==> src/rtl/sa1x2_sequencer.sv <==
// sa1x2_sequencer: operand sequencer and result collector for a 1x2 systolic
// MAC array.  Feeds a0/b0 directly and a1 through a one-cycle delay so row 1
// lines up with the array's internal b forwarding register.  It clears the
// array before each job, counts beats, drains the pipeline and holds the
// captured accumulators on a valid/ready result port.
module sa1x2_sequencer #(
    parameter int DW = 16,
    parameter int AW = 32,
    parameter int KW = 8
) (
    input  logic          clk,
    input  logic          rst,
    input  logic          start,
    input  logic [KW-1:0] len,
    output logic          busy,
    input  logic          in_valid,
    output logic          in_ready,
    input  logic [DW-1:0] in_a0,
    input  logic [DW-1:0] in_a1,
    input  logic [DW-1:0] in_b,
    output logic          arr_clr,
    output logic [DW-1:0] arr_a0,
    output logic [DW-1:0] arr_a1,
    output logic [DW-1:0] arr_b0,
    input  logic [AW-1:0] arr_c0,
    input  logic [AW-1:0] arr_c1,
    output logic          out_valid,
    input  logic          out_ready,
    output logic [AW-1:0] out_c0,
    output logic [AW-1:0] out_c1
);

    typedef enum logic [2:0] {
        S_IDLE  = 3'd0,
        S_CLEAR = 3'd1,
        S_FEED  = 3'd2,
        S_FLUSH = 3'd3,
        S_OUT   = 3'd4
    } state_t;

    // Three drain cycles: one for PE0's last add, one for the b/a1 hop into
    // PE1, one for PE1's last add; the capture happens on the edge ending it.
    localparam logic [1:0] FLUSH_LAST = 2'd2;

    state_t        state_q,   state_d;
    logic [KW-1:0] len_q,     len_d;
    logic [KW-1:0] cnt_q,     cnt_d;
    logic [1:0]    flush_q,   flush_d;
    logic          arr_clr_q, arr_clr_d;
    logic [DW-1:0] arr_a0_q,  arr_a0_d;
    logic [DW-1:0] arr_a1_q,  arr_a1_d;
    logic [DW-1:0] arr_b0_q,  arr_b0_d;
    logic [DW-1:0] a1_dly_q,  a1_dly_d;
    logic [AW-1:0] out_c0_q,  out_c0_d;
    logic [AW-1:0] out_c1_q,  out_c1_d;

    logic          accept;
    logic [KW-1:0] cnt_inc;

    assign busy      = (state_q != S_IDLE);
    assign in_ready  = (state_q == S_FEED);
    assign out_valid = (state_q == S_OUT);
    assign accept    = in_valid && in_ready;
    assign cnt_inc   = cnt_q + KW'(1);

    assign arr_clr = arr_clr_q;
    assign arr_a0  = arr_a0_q;
    assign arr_a1  = arr_a1_q;
    assign arr_b0  = arr_b0_q;
    assign out_c0  = out_c0_q;
    assign out_c1  = out_c1_q;

    // Next-state and datapath: operands default to zero so every cycle that
    // is not an accepted beat presents a bubble that leaves the sums intact.
    always_comb begin
        state_d   = state_q;
        len_d     = len_q;
        cnt_d     = cnt_q;
        flush_d   = flush_q;
        arr_clr_d = 1'b0;
        arr_a0_d  = '0;
        arr_a1_d  = '0;
        arr_b0_d  = '0;
        a1_dly_d  = '0;
        out_c0_d  = out_c0_q;
        out_c1_d  = out_c1_q;

        case (state_q)
            S_IDLE: begin
                if (start && (len != '0)) begin
                    len_d     = len;
                    cnt_d     = '0;
                    flush_d   = '0;
                    arr_clr_d = 1'b1;
                    state_d   = S_CLEAR;
                end
            end

            S_CLEAR: begin
                state_d = S_FEED;
            end

            S_FEED: begin
                arr_a1_d = a1_dly_q;
                if (accept) begin
                    arr_a0_d = in_a0;
                    arr_b0_d = in_b;
                    a1_dly_d = in_a1;
                    cnt_d    = cnt_inc;
                    if (cnt_inc == len_q) begin
                        flush_d = '0;
                        state_d = S_FLUSH;
                    end
                end
            end

            S_FLUSH: begin
                arr_a1_d = a1_dly_q;
                flush_d  = flush_q + 2'd1;
                if (flush_q == FLUSH_LAST) begin
                    out_c0_d = arr_c0;
                    out_c1_d = arr_c1;
                    flush_d  = '0;
                    state_d  = S_OUT;
                end
            end

            S_OUT: begin
                if (out_ready) begin
                    state_d = S_IDLE;
                end
            end

            default: begin
                state_d = S_IDLE;
            end
        endcase
    end

    // State and datapath registers, all returning to zero on reset.
    always_ff @(posedge clk or posedge rst) begin
        if (rst) begin
            state_q   <= S_IDLE;
            len_q     <= '0;
            cnt_q     <= '0;
            flush_q   <= '0;
            arr_clr_q <= 1'b0;
            arr_a0_q  <= '0;
            arr_a1_q  <= '0;
            arr_b0_q  <= '0;
            a1_dly_q  <= '0;
            out_c0_q  <= '0;
            out_c1_q  <= '0;
        end else begin
            state_q   <= state_d;
            len_q     <= len_d;
            cnt_q     <= cnt_d;
            flush_q   <= flush_d;
            arr_clr_q <= arr_clr_d;
            arr_a0_q  <= arr_a0_d;
            arr_a1_q  <= arr_a1_d;
            arr_b0_q  <= arr_b0_d;
            a1_dly_q  <= a1_dly_d;
            out_c0_q  <= out_c0_d;
            out_c1_q  <= out_c1_d;
        end
    end

endmodule

==> config.mk <==
export PLATFORM = asap7
export DESIGN_NAME = sa1x2_sequencer
export DESIGN_NICKNAME = d
export VERILOG_FILES = /design/src/rtl/sa1x2_sequencer.sv
export SDC_FILE = /design/constraint.sdc
export NUM_CORES = 1
export LEC_CHECK = 0
export ABC_AREA = 0
export BUFFER_PORTS_ARGS = -buffer_cell BUFx2_ASAP7_75t_R
export CAP_MARGIN = 40
export CORE_AREA = 3 3 20.8 16.6
export CORNER = BC
export CTS_BUF_LIST = BUFx4_ASAP7_75t_R
export DETAILED_ROUTE_END_ITERATION = 8
export DIE_AREA = 0 0 23.8 19.6
export GPL_ROUTABILITY_DRIVEN = 0
export HOLD_SLACK_MARGIN = 2.0
export PLACE_DENSITY = 0.65
export SYNTH_ARGS = -nofsm -noshare
export SYNTH_HDL_FRONTEND = slang
export SYNTH_SLANG_ARGS = --single-unit
==> constraint.sdc <==
# times in ps, capacitances in fF
create_clock -name clk -period 360 [get_ports clk]
set_input_delay 0 -clock clk [delete_from_list [all_inputs] [get_ports clk]]
set_output_delay 0 -clock clk [all_outputs]
set_load 3 [all_outputs]
After elaboration in Yosys (flattened, before gate mapping)

Cells that the tools add are included.

Add/sub/neg operators: 2
Eq/ne operators: 11
Reductions and logical operators: 13
Muxes and demuxes: 23

Operators with widths:

| cell                                                   | number |
|---|---|
| 2-to-1 mux 16 bit                                      | 7 |
| 2-to-1 mux 8 bit                                       | 2 |
| one-hot mux 8 bit (2 select lines)                     | 1 |
| 2-to-1 mux 3 bit                                       | 5 |
| one-hot mux 3 bit (5 select lines)                     | 1 |
| adder 8 x 1 -> 8 bit (second input constant)           | 1 |
| == test 8 bit                                          | 1 |
| 2-to-1 mux 2 bit                                       | 4 |
| nonzero test 8 bit                                     | 1 |
| == test 3 x 2 -> 1 bit (second input constant)         | 2 |
| inequality test 2 x 1 -> 1 bit (second input constant) | 3 |
| one-hot mux 2 bit (3 select lines)                     | 1 |
| nonzero test 3 bit                                     | 2 |
| AND reduction 5 bit                                    | 1 |
| inequality test 2 bit (second input constant)          | 2 |
| AND reduction 2 bit                                    | 2 |
| AND reduction 4 bit                                    | 1 |
| == test 3 x 1 -> 1 bit (second input constant)         | 1 |
| == test 3 bit (second input constant)                  | 1 |
| logical NOT 3 bit                                      | 1 |
| AND reduction 3 bit                                    | 1 |
| adder 2 x 1 -> 2 bit (second input constant)           | 1 |
| == test 2 bit (second input constant)                  | 1 |
| logical AND 1 bit                                      | 2 |
| other kinds (3)                                        | 4 |

Logic and storage cells: 60
Input port bits: 125
Bits in registers: 150
Output and inout bits: 116

Longest topological paths before layout

Gate-level depths: netlist of the first run.

Depth in word-level cells: 5
Gate-level depth with buffers: 8
Gate-level depth less buffers: 6

Worst setup path after synthesis of the first run

No wires, ideal clock.

Path type: reg2reg
Start point: register cnt_q[1]
End point: register state_q[0]
Buffers on the path: 1
Arrival time: 205.6 ps
Cell stages (with the launch flop): 8
Period minus slack after synthesis: 220.2 ps
Required time: 345.4 ps
Path slack: 139.8 ps
Setup time: 14.6 ps
Cell sequence: DFFASRHQNx1 BUFx3 OR3x2 XNOR2x2 XOR2x2 AND5x1 AND4x2 AO21x2

Cells in the longest elaborated chain, start to end: 4

RTL lines:

| element                                         | line | RTL |
|---|---|---|
| start, declared                                 | 47   | `logic [KW-1:0] cnt_q, cnt_d;` |
| start signal, assigned                          | 157  | `cnt_q <= cnt_d;` |
| adder 8 x 1 -> 8 bit                            | 64   | `assign cnt_inc = cnt_q + KW'(1);` |
| == test 8 bit                                   | 110  | `if (cnt_inc == len_q) begin` |
| inequality test 2 x 1 -> 1 bit (no source line) | --   |  |
| AND reduction 5 bit (no source line)            | --   |  |
| end signal, assigned                            | 155  | `state_q <= state_d;` |
| end, declared                                   | 45   | `state_t state_q, state_d;` |

No other way between the ends.
A chain may end at the register's enable or synchronous reset.

Worst setup path after layout of the first run

Start point: register state_q[1]
End point: register out_c0_q[0] (netlist: out_c0[0])

Cells in the longest elaborated chain, start to end: 2

RTL lines:

| element                              | line | RTL |
|---|---|---|
| == test 3 x 2 -> 1 bit               | 88   | `case (state_q)` |
| AND reduction 2 bit (no source line) | --   |  |
| end signal, assigned                 | 164  | `out_c0_q <= out_c0_d;` |
| end, declared                        | 54   | `logic [AW-1:0] out_c0_q, out_c0_d;` |

No other way between the ends.

==> results of run 1 <==
## worst paths after layout
| check | end | slack, ps | cells past startpoint |
|---|---|---|---|
| min in group asynchronous | cnt_q[1] | 14 | 7 |
| worst min register to register | arr_a1[12] | 32 | 1 |
| worst max-delay path | out_c0[0] | 101 | 7 |
| worst min-delay path | a1_dly_q[12] | -10 | 5 |
| worst max register to register | out_c0[0] | 101 | 7 |
| max in group asynchronous | a1_dly_q[4] | 232 | 9 |
## layout by cell type (no fill, tap or decap), types with 5 or more instances in the layout
cell / n
NOR2x1: 20
XNOR2x2: 5
AND3x1: 55
TIEHIx1: 150
BUFx2: 725
OAI21x1: 7
INVx4: 5
NAND2x1: 82
OR4x1: 5
INVx1: 124
BUFx4: 17
CKINVDCx6p67: 5
DFFASRHQNx1: 150
OA21x2: 78
BUFx3: 6
AO21x1: 9
## metrics by stage
| step | setup WS [ps] | instance area, um2 | cells | power, mW |
|---|---|---|---|---|
| 2_1_floorplan | 79.1 | 99.7 | 752 | 2.01 |
| 3_3_place_gp | 125 | 118 | 1061 | 2.32 |
| 3_5_place_dp | 122 | 118 | 1062 | 2.33 |
| 4_1_cts | 109 | 140 | 1315 | 2.90 |
| 5_1_grt | 93.6 | 159 | 1579 | 3.20 |
| 6_report | 101 | 159 | 1579 | 3.08 |
## worst min-delay path: cells and delay by family
family                 cells  cell delay, ps
and+or+nand+nor            1              10
buffers and inverters      4              48
## area by class of cell
class / instances / area (um2)
timing repair buffer: 734 / 54.0
sequential: 150 / 56.9
multi-input combinational: 290 / 28.0
tap: 98 / 2.86
fill: 1131 / 76.2
clock inverter: 15 / 3.31
clock buffer: 17 / 1.74
inverter: 125 / 5.50
tie: 150 / 6.56
## logic make-up (layout without fill, tap and decap cells)
| family | after synthesis | count (layout) |
|---|---|---|
| XOR/XNOR | 10 | 10 |
| flip-flops | 150 | 150 |
| AND/OR/NAND/NOR | 179 | 179 |
| AO/OA/AOI/OAI | 101 | 101 |
| buffers and inverters | 162 | 891 |
| other | 1 | 150 |
## timing repair
action                     4_1_cts  5_1_grt
hold buffers                   221      264
hold endpoints to repair       230      123
setup buffers                    0        0
setup endpoints to repair        0        0
## flip-flops by register name (all words and copies together) (netlist names)
signal	flops
out_c0	32
out_c1	32
a1_dly_q	16
arr_a0	16
arr_a1	16
arr_b0	16
cnt_q	8
len_q	8
state_q	3
flush_q	2
arr_clr	1
## where the power goes
part	total [mW]	switching (mW)	internal, mW
Clock	0.431	0.282	0.150
Sequential	1.07	0.177	0.890
Combinational	1.59	0.735	0.851
## metal layers
layer	track usage	vias to the layer above	wire length (um)
M6	0	2	0
M1	-	3429	-
M3	0.127	598	1480
M4	0.0429	173	400
M5	0.0472	2	297
M7	0	-	6
M2	0.129	4692	946
==> metrics.md, run 1 <==
| Metric | Value |
|---|---|
| Status | complete, but fails checks |
| Failing checks | hold timing |
| Top post-synthesis cells by area | DFFASRHQNx1, OA21x2, NAND2x1 |
| Dpl hpwl | 1950 um |
| Commonest cells post-synth | DFFASRHQNx1, INVx1, NAND2x1 |
| Worst path cell trace | INVx1, NAND2x1, OR4x2, BUFx3, NAND2x1, OA21x2, BUFx2 |
| H-tree levels | 4 |
| Worst path bufs/invs | 3 |
| Gr usage total | 0.0697 |
| Worst Tran Pin Value | 151 ps |
| Largest family of logic cells by synthesized area | simple AND/OR/NAND/NOR gates |
| Post-Syn Area | 93.2 um2 |
| RSZ-0062 raised after global routing | no |
| Compound-cell area share of the yosys netlist | 0.113 |
| Clock Sinks | 150 |
| Post-synthesis xor/xnor area fraction | 0.0174 |
| Core ar. | 235 um2 |
| Die X | 23.8 um |
| Clock skew | 4.67 ps |
| Post-CTS Resized | 0 |
| Top cell type's share of synthesized area | 0.610 |
| CP startpoint kind | flop |
| Final net count | 1593 |
| Final Cycle Share | 0.720 |
| Hold Crit Start | in_a1[12] |
| Pin count of the biggest net entering global routing | 55 |
| Final core utilization | 0.676 |
| WL per Instance | 1.98 um |
| CP peak stage delay | 61 ps |
| Crit-path slowest cell | OR4x2 |
| Dominant cell by count in the synthesized netlist | DFFASRHQNx1 |
| Slew headroom | 0.530 |
| Iter 0 DRT Violations | 172 |
| CTS tree | done |
| Hold WC Path Type | input pin to flop |
| Share of layout cells above drive strength 1 | 0.585 |
| Setup_tns | 0 ps |
| Async set-reset flop share out of synthesis | 1.00 |
| Pwr/cell area | 19400 mW/mm2 |
| Post-synthesis adder-cell area fraction | 0 |
| Count of pins over their slew limit | 0 |
| Seq/Total Area, Yosys | 0.610 |
| CP delay by family, top | simple AND/OR/NAND/NOR gates |
| Die Y-Extent | 19.6 um |
| Hold_ws | -10.2 ps |
| CP Capture Type | flop |
| Mean Syn Cell Area | 0.155 um2 |
| Floorplan row count | 49 |
| Most frequent cell on the critical path | NAND2x1 |
| Io pins | 241 |
| Leakage power total | 75.0 nW |
| Initial core utilization | 0.396 |
| Skew-Pair Late Insertion Delay | 57 ps |
| Antenna viol nets, final | 0 |
| GR Overflow Total | 0 |
| Clock tree buffer depth | 2 |
| Antenna fix cells | 0 |
| Critical path type | flop to flop |
| Hold Vio Cnt, Final | 63 |
| Die footprint | 466 um2 |
| Yosys reg bits | 150 |
| Worst Path Max Fanout | 30 |
| Critical R2R Launch | state_q[1] |
| Crit path launch | state_q[1] |
| Global-route wire length before repair | 4040 um |
| Final Setup Violations | 0 |
| Worst EP arrival | 303 ps |
| Via count | 8896 |
| Worst-path clk slew | 21 ps |
| CTS buffer count | 17 |
| Vias in the first global route | 7344 |
| Post-layout minimum cycle time | 259 ps |
| Number of vias per cell | 5.63 |
| Post-synth top area cell | DFFASRHQNx1 |
| DRC viols | 0 |
| # port buffers | 240 |
| Achievable Freq | 3.86 GHz |
| Post-synth top flop | DFFASRHQNx1 |
| Worst EP required | 404 ps |
| Routed wire length | 3130 um |
| Yosys cell types | 28 |
| Worst vdd ir | 0.00601 V |
| CTS root buffer | BUFx4 |
| Synthesis-to-layout area growth | 70.5% |
| Synth Instances | 603 |
| Max-cap violations | 0 |
| Simple logic cell fraction of the synthesized area | 0.170 |
| Synth warn | 1 |
| DRT Pass-1 Iters | 3 |
Note: power is estimated with default switching activity, not from simulation.
==> inputs of run 2 (changes only) <==
==> constraint.sdc (replaced) <==
# times in ps, capacitances in fF
create_clock -name clk -period 270 [get_ports clk]
set_input_delay 0 -clock clk [delete_from_list [all_inputs] [get_ports clk]]
set_output_delay 0 -clock clk [all_outputs]
set_load 3 [all_outputs]
==> run 2 against run 1 <==
The run still ends with hold timing unresolved. Final area up 0.60%. Sequential share of layout area fell by 0.21 points. Total power is 34% higher. Fmax is 6.5% higher. Global-route usage fell by 0.078 points. Sequential power up 33%. Clock power up 37%. Sequential cell count did not move. Register-to-register slack worse by 74 ps. Critical endpoint is now state_q[0].
==> metrics.md, run 2 (synthesis gave the netlist of run 1 again) <==
| Metric | Value |
|---|---|
| GR Overflow Total | 0 (unchanged) |
| H-tree levels | 4 (unchanged) |
| Iter 0 DRT Violations | 156 (-9.3%) |
| # port buffers | 240 (unchanged) |
| Routed wire length | 3190 um (+1.9%) |
| Pwr/cell area | 26000 mW/mm2 (+34%) |
| Critical R2R Launch | cnt_q[0] |
| Worst path cell trace | OR3x2, XNOR2x2, XOR2x2, AND5x1, AND4x2, AO21x2 |
| Status | complete, but fails checks |
| CTS root buffer | BUFx4 |
| Worst EP required | 312 ps (-91 ps) |
| Post-layout minimum cycle time | 243 ps (-15.8 ps) |
| Multi-input logic area | 28.0 um2 (unchanged) |
| CP Capture Type | flop |
| Post-CTS Resized | 0 (unchanged) |
| Worst r2r dst | state_q[0] |
| CP peak stage delay | 62 ps (+2 ps) |
| Worst Path Max Fanout | 7 (-77%) |
| Die X | 23.8 um (unchanged) |
| Hold_ws | -11.6 ps (-1.47 ps) |
| Failing checks | hold timing |
| CTS tree | done |
| Fillers | 1163 (+2.8%) |
| Most common cell after layout, fill and taps aside | BUFx2 |
| Achievable Freq | 4.11 GHz (+6.5%) |
| Synthesis-to-layout area growth | 71.5% |
| Hold WC Path Type | input pin to flop |
| Gr usage total | 0.0689 (-0.000779) |
| Hold endpoint | out_c0[25] |
| CTS buffer count | 17 (unchanged) |
| Antenna viol nets, final | 0 (unchanged) |
| Setup_tns | 0 ps (unchanged) |
| Crit-path slowest cell | DFFASRHQNx1 |
| Worst Tran Pin Value | 101 ps (-49.5 ps) |
| Dpl hpwl | 2000 um (+2.8%) |
| Initial core utilization | 0.396 (unchanged) |
| Final Setup Violations | 0 (unchanged) |
| Floorplan row count | 49 (unchanged) |
| Io pins | 241 (unchanged) |
| FF-to-FF path depth | 6 (-1) |
| Hold Vio Cnt, Final | 64 (+1.6%) |
| DRT Pass-1 Iters | 3 (unchanged) |
| Clock tree buffer depth | 2 (unchanged) |
| Die footprint | 466 um2 (unchanged) |
| Most frequent cells in the layout | BUFx2, DFFASRHQNx1, TIEHIx1 |
| Final net count | 1601 (+0.50%) |
| Worst reg-to-reg setup slack | 27 ps (-74 ps) |
| Hold Crit Start | arr_c0[25] |
| Number of vias per cell | 5.67 (+0.64%) |
| DRC viols | 0 (unchanged) |
| Pin count of the biggest net entering global routing | 58 (+5.5%) |
| Hold Crit Depth | 5 (unchanged) |
| Skew-Pair Late Insertion Delay | 57 ps (about the same) |
| Count of pins over their slew limit | 0 (unchanged) |
| CP startpoint kind | flop |
| Worst-path clk slew | 26 ps (+5 ps) |
| Clock skew | 4.64 ps (-0.0292 ps) |
| Worst vdd ir | 0.00693 V (+15%) |
| Slew headroom | 0.684 (+0.155) |
| DR WL M3 | 1540 um (+4.2%) |
| WL M4 | 370 um (-7.5%) |
| Max-cap violations | 0 (unchanged) |
| Vias in the first global route | 7258 (-1.2%) |
| Critical path type | flop to flop |
| Final Cycle Share | 0.902 (+0.182) |
| Die Y-Extent | 19.6 um (unchanged) |
| Uppermost routed layer | M7 |
| Via count | 8998 (+1.1%) |
| RSZ-0062 raised after global routing | no |
| M2 WL | 980 um (+3.6%) |
| Share of layout cells above drive strength 1 | 0.587 (+0.00223) |
| Leakage power total | 75.8 nW (+1.1%) |
| Core ar. | 235 um2 (unchanged) |
| Worst EP arrival | 286 ps (-17 ps) |
| Pwr Total | 4.15 mW (+34%) |
| WL per Instance | 2.01 um (+1.4%) |
| Clock Sinks | 150 (unchanged) |
| Reg area | 56.9 um2 (unchanged) |
| Antenna fix cells | 0 (unchanged) |
| Global-route wire length before repair | 4010 um (-0.77%) |
## run 2: cell count changes in the layout (fill, tap and decap cells not counted)
cell,previous run,this run
CKINVDCx6p67,5,6
CKINVDCx8,0,2
CKINVDCx5p33,3,1
INVx5,1,2
BUFx3,6,12
BUFx2,725,727
INVx4,5,3
## run 2: worst max-delay path by stage
stage	start	slack [ps]	cells after the start	endpoint
floorplan	cnt_q[1]	50	7	state_q[0]
global placement	cnt_q[0]	37	6	state_q[0]
detailed placement	cnt_q[0]	35	6	state_q[0]
CTS	cnt_q[0]	29	6	state_q[0]
global route	cnt_q[0]	22	6	state_q[0]
finish	cnt_q[0]	27	6	state_q[0]
## run 2: worst max-delay path, delay by kind of cell, from the launching register on
| kind | cells | cell delay, ps |
|---|---|---|
| AO/OA/AOI/OAI | 1 | 16 |
| XOR/XNOR | 2 | 49 |
| flip-flops | 1 | 62 |
| AND/OR/NAND/NOR | 3 | 99 |
## run 2: layout make-up
class | instances | share of cell area
Clock buffer | 17 | 0.0109
Clock inverter | 15 | 0.0225
Inverter | 125 | 0.0344
Multi-Input combinational cell | 290 | 0.175
Sequential cell | 150 | 0.356
Tap cell | 98 | 0.0179
Tie cell | 150 | 0.0411
Timing Repair Buffer | 742 | 0.342
## run 2: what timing repair did
item                      in CTS  in global routing
hold endpoints to repair     180                229
hold buffers                 222                265
setup buffers                  0                  0
## run 2: routing by layer
metal / global-route usage / vias up
M7: 0 / -
M6: 0 / 2
M5: 0.0449 / 2
M4: 0.0428 / 179
M3: 0.127 / 589
M2: 0.127 / 4781
M1: - / 3445
## run 2: metrics by stage
stage / util / cell area, um2 / setup WS [ps] / instances
final: 0.680 / 160 / 26.6 / 1587
after global routing: 0.680 / 160 / 22.2 / 1587
after CTS: 0.596 / 140 / 28.7 / 1321
after detailed placement: 0.505 / 119 / 34.7 / 1067
after global placement: 0.505 / 119 / 37.3 / 1067
after floorplan: - / 99.7 / 49.8 / 752
## run 2: power by group
part           switching (mW)  internal, mW
clock                   0.386         0.206
combinational           0.993          1.14
sequential              0.232          1.19
==> inputs of run 3 (changes only) <==
--- a/config.mk
+++ b/config.mk
@@ -16,6 +16,7 @@
 export GPL_ROUTABILITY_DRIVEN = 0
 export HOLD_SLACK_MARGIN = 2.0
 export PLACE_DENSITY = 0.65
+export RECOVER_POWER = 100
 export SYNTH_ARGS = -nofsm -noshare
 export SYNTH_HDL_FRONTEND = slang
 export SYNTH_SLANG_ARGS = --single-unit
==> run 3 against run 2 <==
The flow still finishes with violations (hold timing). Non-clock buffer count unchanged. Die area unchanged. Setup slack got worse by 7.6 ps. Sequential share of layout area increased by 0.13 points. Critical path type unchanged. Largest power group unchanged.
==> metrics.md, run 3 (synthesis gave the netlist of run 1 again) <==
| Metric | Value |
|---|---|
| Skew-Pair Late Insertion Delay | 57 ps (about the same) |
| Final net count | 1601 (unchanged) |
| Hold Crit Start | arr_c0[25] |
| Crit path launch | state_q[1] |
| Dpl hpwl | 2000 um (unchanged) |
| Final core utilization | 0.677 (-0.00242) |
| Final Setup Violations | 0 (unchanged) |
| Worst-path clk slew | 25 ps (about the same) |
| Busiest layer in global routing | M2 |
| Routed wire length | 3190 um (unchanged) |
| Core ar. | 235 um2 (unchanged) |
| Setup_tns | 0 ps (unchanged) |
| Antenna fix cells | 0 (unchanged) |
| Synthesis-to-layout area growth | 70.9% |
| M4 Use GR | 0.0428 (unchanged) |
| Number of vias per cell | 5.66 (-0.17%) |
| Achievable Freq | 3.98 GHz (-3.0%) |
| DRC viols | 0 (unchanged) |
| Post-CTS Resized | 0 (unchanged) |
| Hold_ws | -11.5 ps (+0.120 ps) |
| Failing checks | hold timing |
| GR Overflow Total | 0 (unchanged) |
| Clk pwr share | 0.143 (about the same) |
| Pwr Total | 4.14 mW (-0.18%) |
| Leakage power total | 74.9 nW (-1.2%) |
| Number of instances in the placed design | 1067 (unchanged) |
| WL per Instance | 2.01 um (unchanged) |
| Worst EP required | 316 ps (+4 ps) |
| Max-cap violations | 0 (unchanged) |
| Net Sw Power | 1.61 mW (-0.13%) |
| Pwr/cell area | 26000 mW/mm2 (+0.18%) |
| CP Capture Type | flop |
| Via count | 8983 (-0.17%) |
| Gr usage total | 0.0689 (unchanged) |
| Most frequent cells in the layout | BUFx2, DFFASRHQNx1, TIEHIx1 |
| Antenna viol nets, final | 0 (unchanged) |
| Critical R2R Launch | state_q[1] |
| Slew headroom | 0.531 (-0.154) |
| Initial core utilization | 0.396 (unchanged) |
| Share of layout cells above drive strength 1 | 0.585 (-0.00201) |
| H-tree levels | 4 (unchanged) |
| Final Cycle Share | 0.930 (+0.0282) |
| Pin count of the biggest net entering global routing | 58 (unchanged) |
| M2 Track Usage GR | 0.127 (unchanged) |
| Cell-internal power | 2.53 mW (-0.22%) |
| FF-to-FF path depth | 7 (+1) |
| Die footprint | 466 um2 (unchanged) |
| CTS tree | done |
| Die Y-Extent | 19.6 um (unchanged) |
| Critical path type | flop to flop |
| Worst Path Max Fanout | 57 (+50) |
| Most common cell after layout, fill and taps aside | BUFx2 |
| Count of pins over their slew limit | 0 (unchanged) |
| Clock skew | 4.49 ps (-0.149 ps) |
| Worst r2r dst | out_c0[5] |
| CTS buffer count | 17 (unchanged) |
| Worst vdd ir | 0.00693 V (about the same) |
| Worst reg-to-reg setup slack | 19 ps (-8 ps) |
| Post-layout minimum cycle time | 251 ps (+7.61 ps) |
| Comb power frac | 0.514 (about the same) |
| Hold WC Path Type | input pin to flop |
| Vias in the first global route | 7258 (unchanged) |
| # port buffers | 240 (unchanged) |
| M3 GRT Util | 0.127 (unchanged) |
| Hold Buf Count CTS | 222 (unchanged) |
| Worst EP arrival | 297 ps (+11 ps) |
| Status | complete, but fails checks |
| DRT Pass-1 Iters | 3 (unchanged) |
| RSZ-0062 raised after global routing | no |
| Final non-filler cell total | 1587 (unchanged) |
| Global-route wire length before repair | 4010 um (unchanged) |
| Iter 0 DRT Violations | 181 (+16%) |
| Crit path capture | out_c0[5] |
| Hold Vio Cnt, Final | 64 (unchanged) |
| Reg power frac | 0.343 (about the same) |
| Worst Tran Pin Value | 150 ps (+49.2 ps) |
| Post-CTS setup buffers | 0 (unchanged) |
| Clock Sinks | 150 (unchanged) |
| Clock tree buffer depth | 2 (unchanged) |
| Switching Share | 0.389 (about the same) |
| CP startpoint kind | flop |
| CTS root buffer | BUFx4 |
| Die X | 23.8 um (unchanged) |
| Floorplan row count | 49 (unchanged) |
| Io pins | 241 (unchanged) |
-- run 3: cell type report --
type / instances / area [um2]
clock buffer: 17 / 1.74
clock inverter: 15 / 3.59
fill: 1167 / 75.9
inverter: 125 / 5.50
multi-input combinational: 290 / 27.9
sequential: 150 / 56.9
tap: 98 / 2.86
tie: 150 / 6.56
timing repair buffer: 742 / 54.1
-- run 3: critical path, cell delays in order, from the launching register on --
cell and delay [ps]:
DFFASRHQNx1 53, INVx1 15, NAND2x1 9, OR4x2 36, BUFx3 50, NAND2x1 26
OA21x2 19, BUFx2 14
-- run 3: worst min-delay path by stage --
| stage | end | cells after the start |
|---|---|---|
| 2_1_floorplan | a1_dly_q[0] | 1 |
| 3_3_place_gp | arr_a0[9] | 2 |
| 3_5_place_dp | arr_b0[1] | 2 |
| 4_1_cts | out_c0[25] | 2 |
| 5_1_grt | out_c0[25] | 5 |
| 6_report | out_c0[25] | 5 |
-- run 3: per-stage QoR --
step	setup WS [ps]	cell area, um2
floorplan	49.8	99.7
global placement	37.3	119
detailed placement	34.7	119
CTS	28.7	140
global route	11.1	159
finish	19.0	159
-- run 3: power by group through the flow --
stage | logic, mW | clock network (mW) | registers, mW
after floorplan | 1.28 | 0 | 1.39
after global placement | 1.67 | 0 | 1.43
after detailed placement | 1.69 | 0 | 1.43
after CTS | 1.89 | 0.600 | 1.41
after global routing | 2.23 | 0.626 | 1.44
final | 2.13 | 0.591 | 1.42
-- run 3: per-layer routing --
metal	vias to the layer above	wire length (um)
M5	2	290
M3	612	1550
M2	4745	955
M1	3445	-
M6	2	0
M4	177	379
M7	-	8
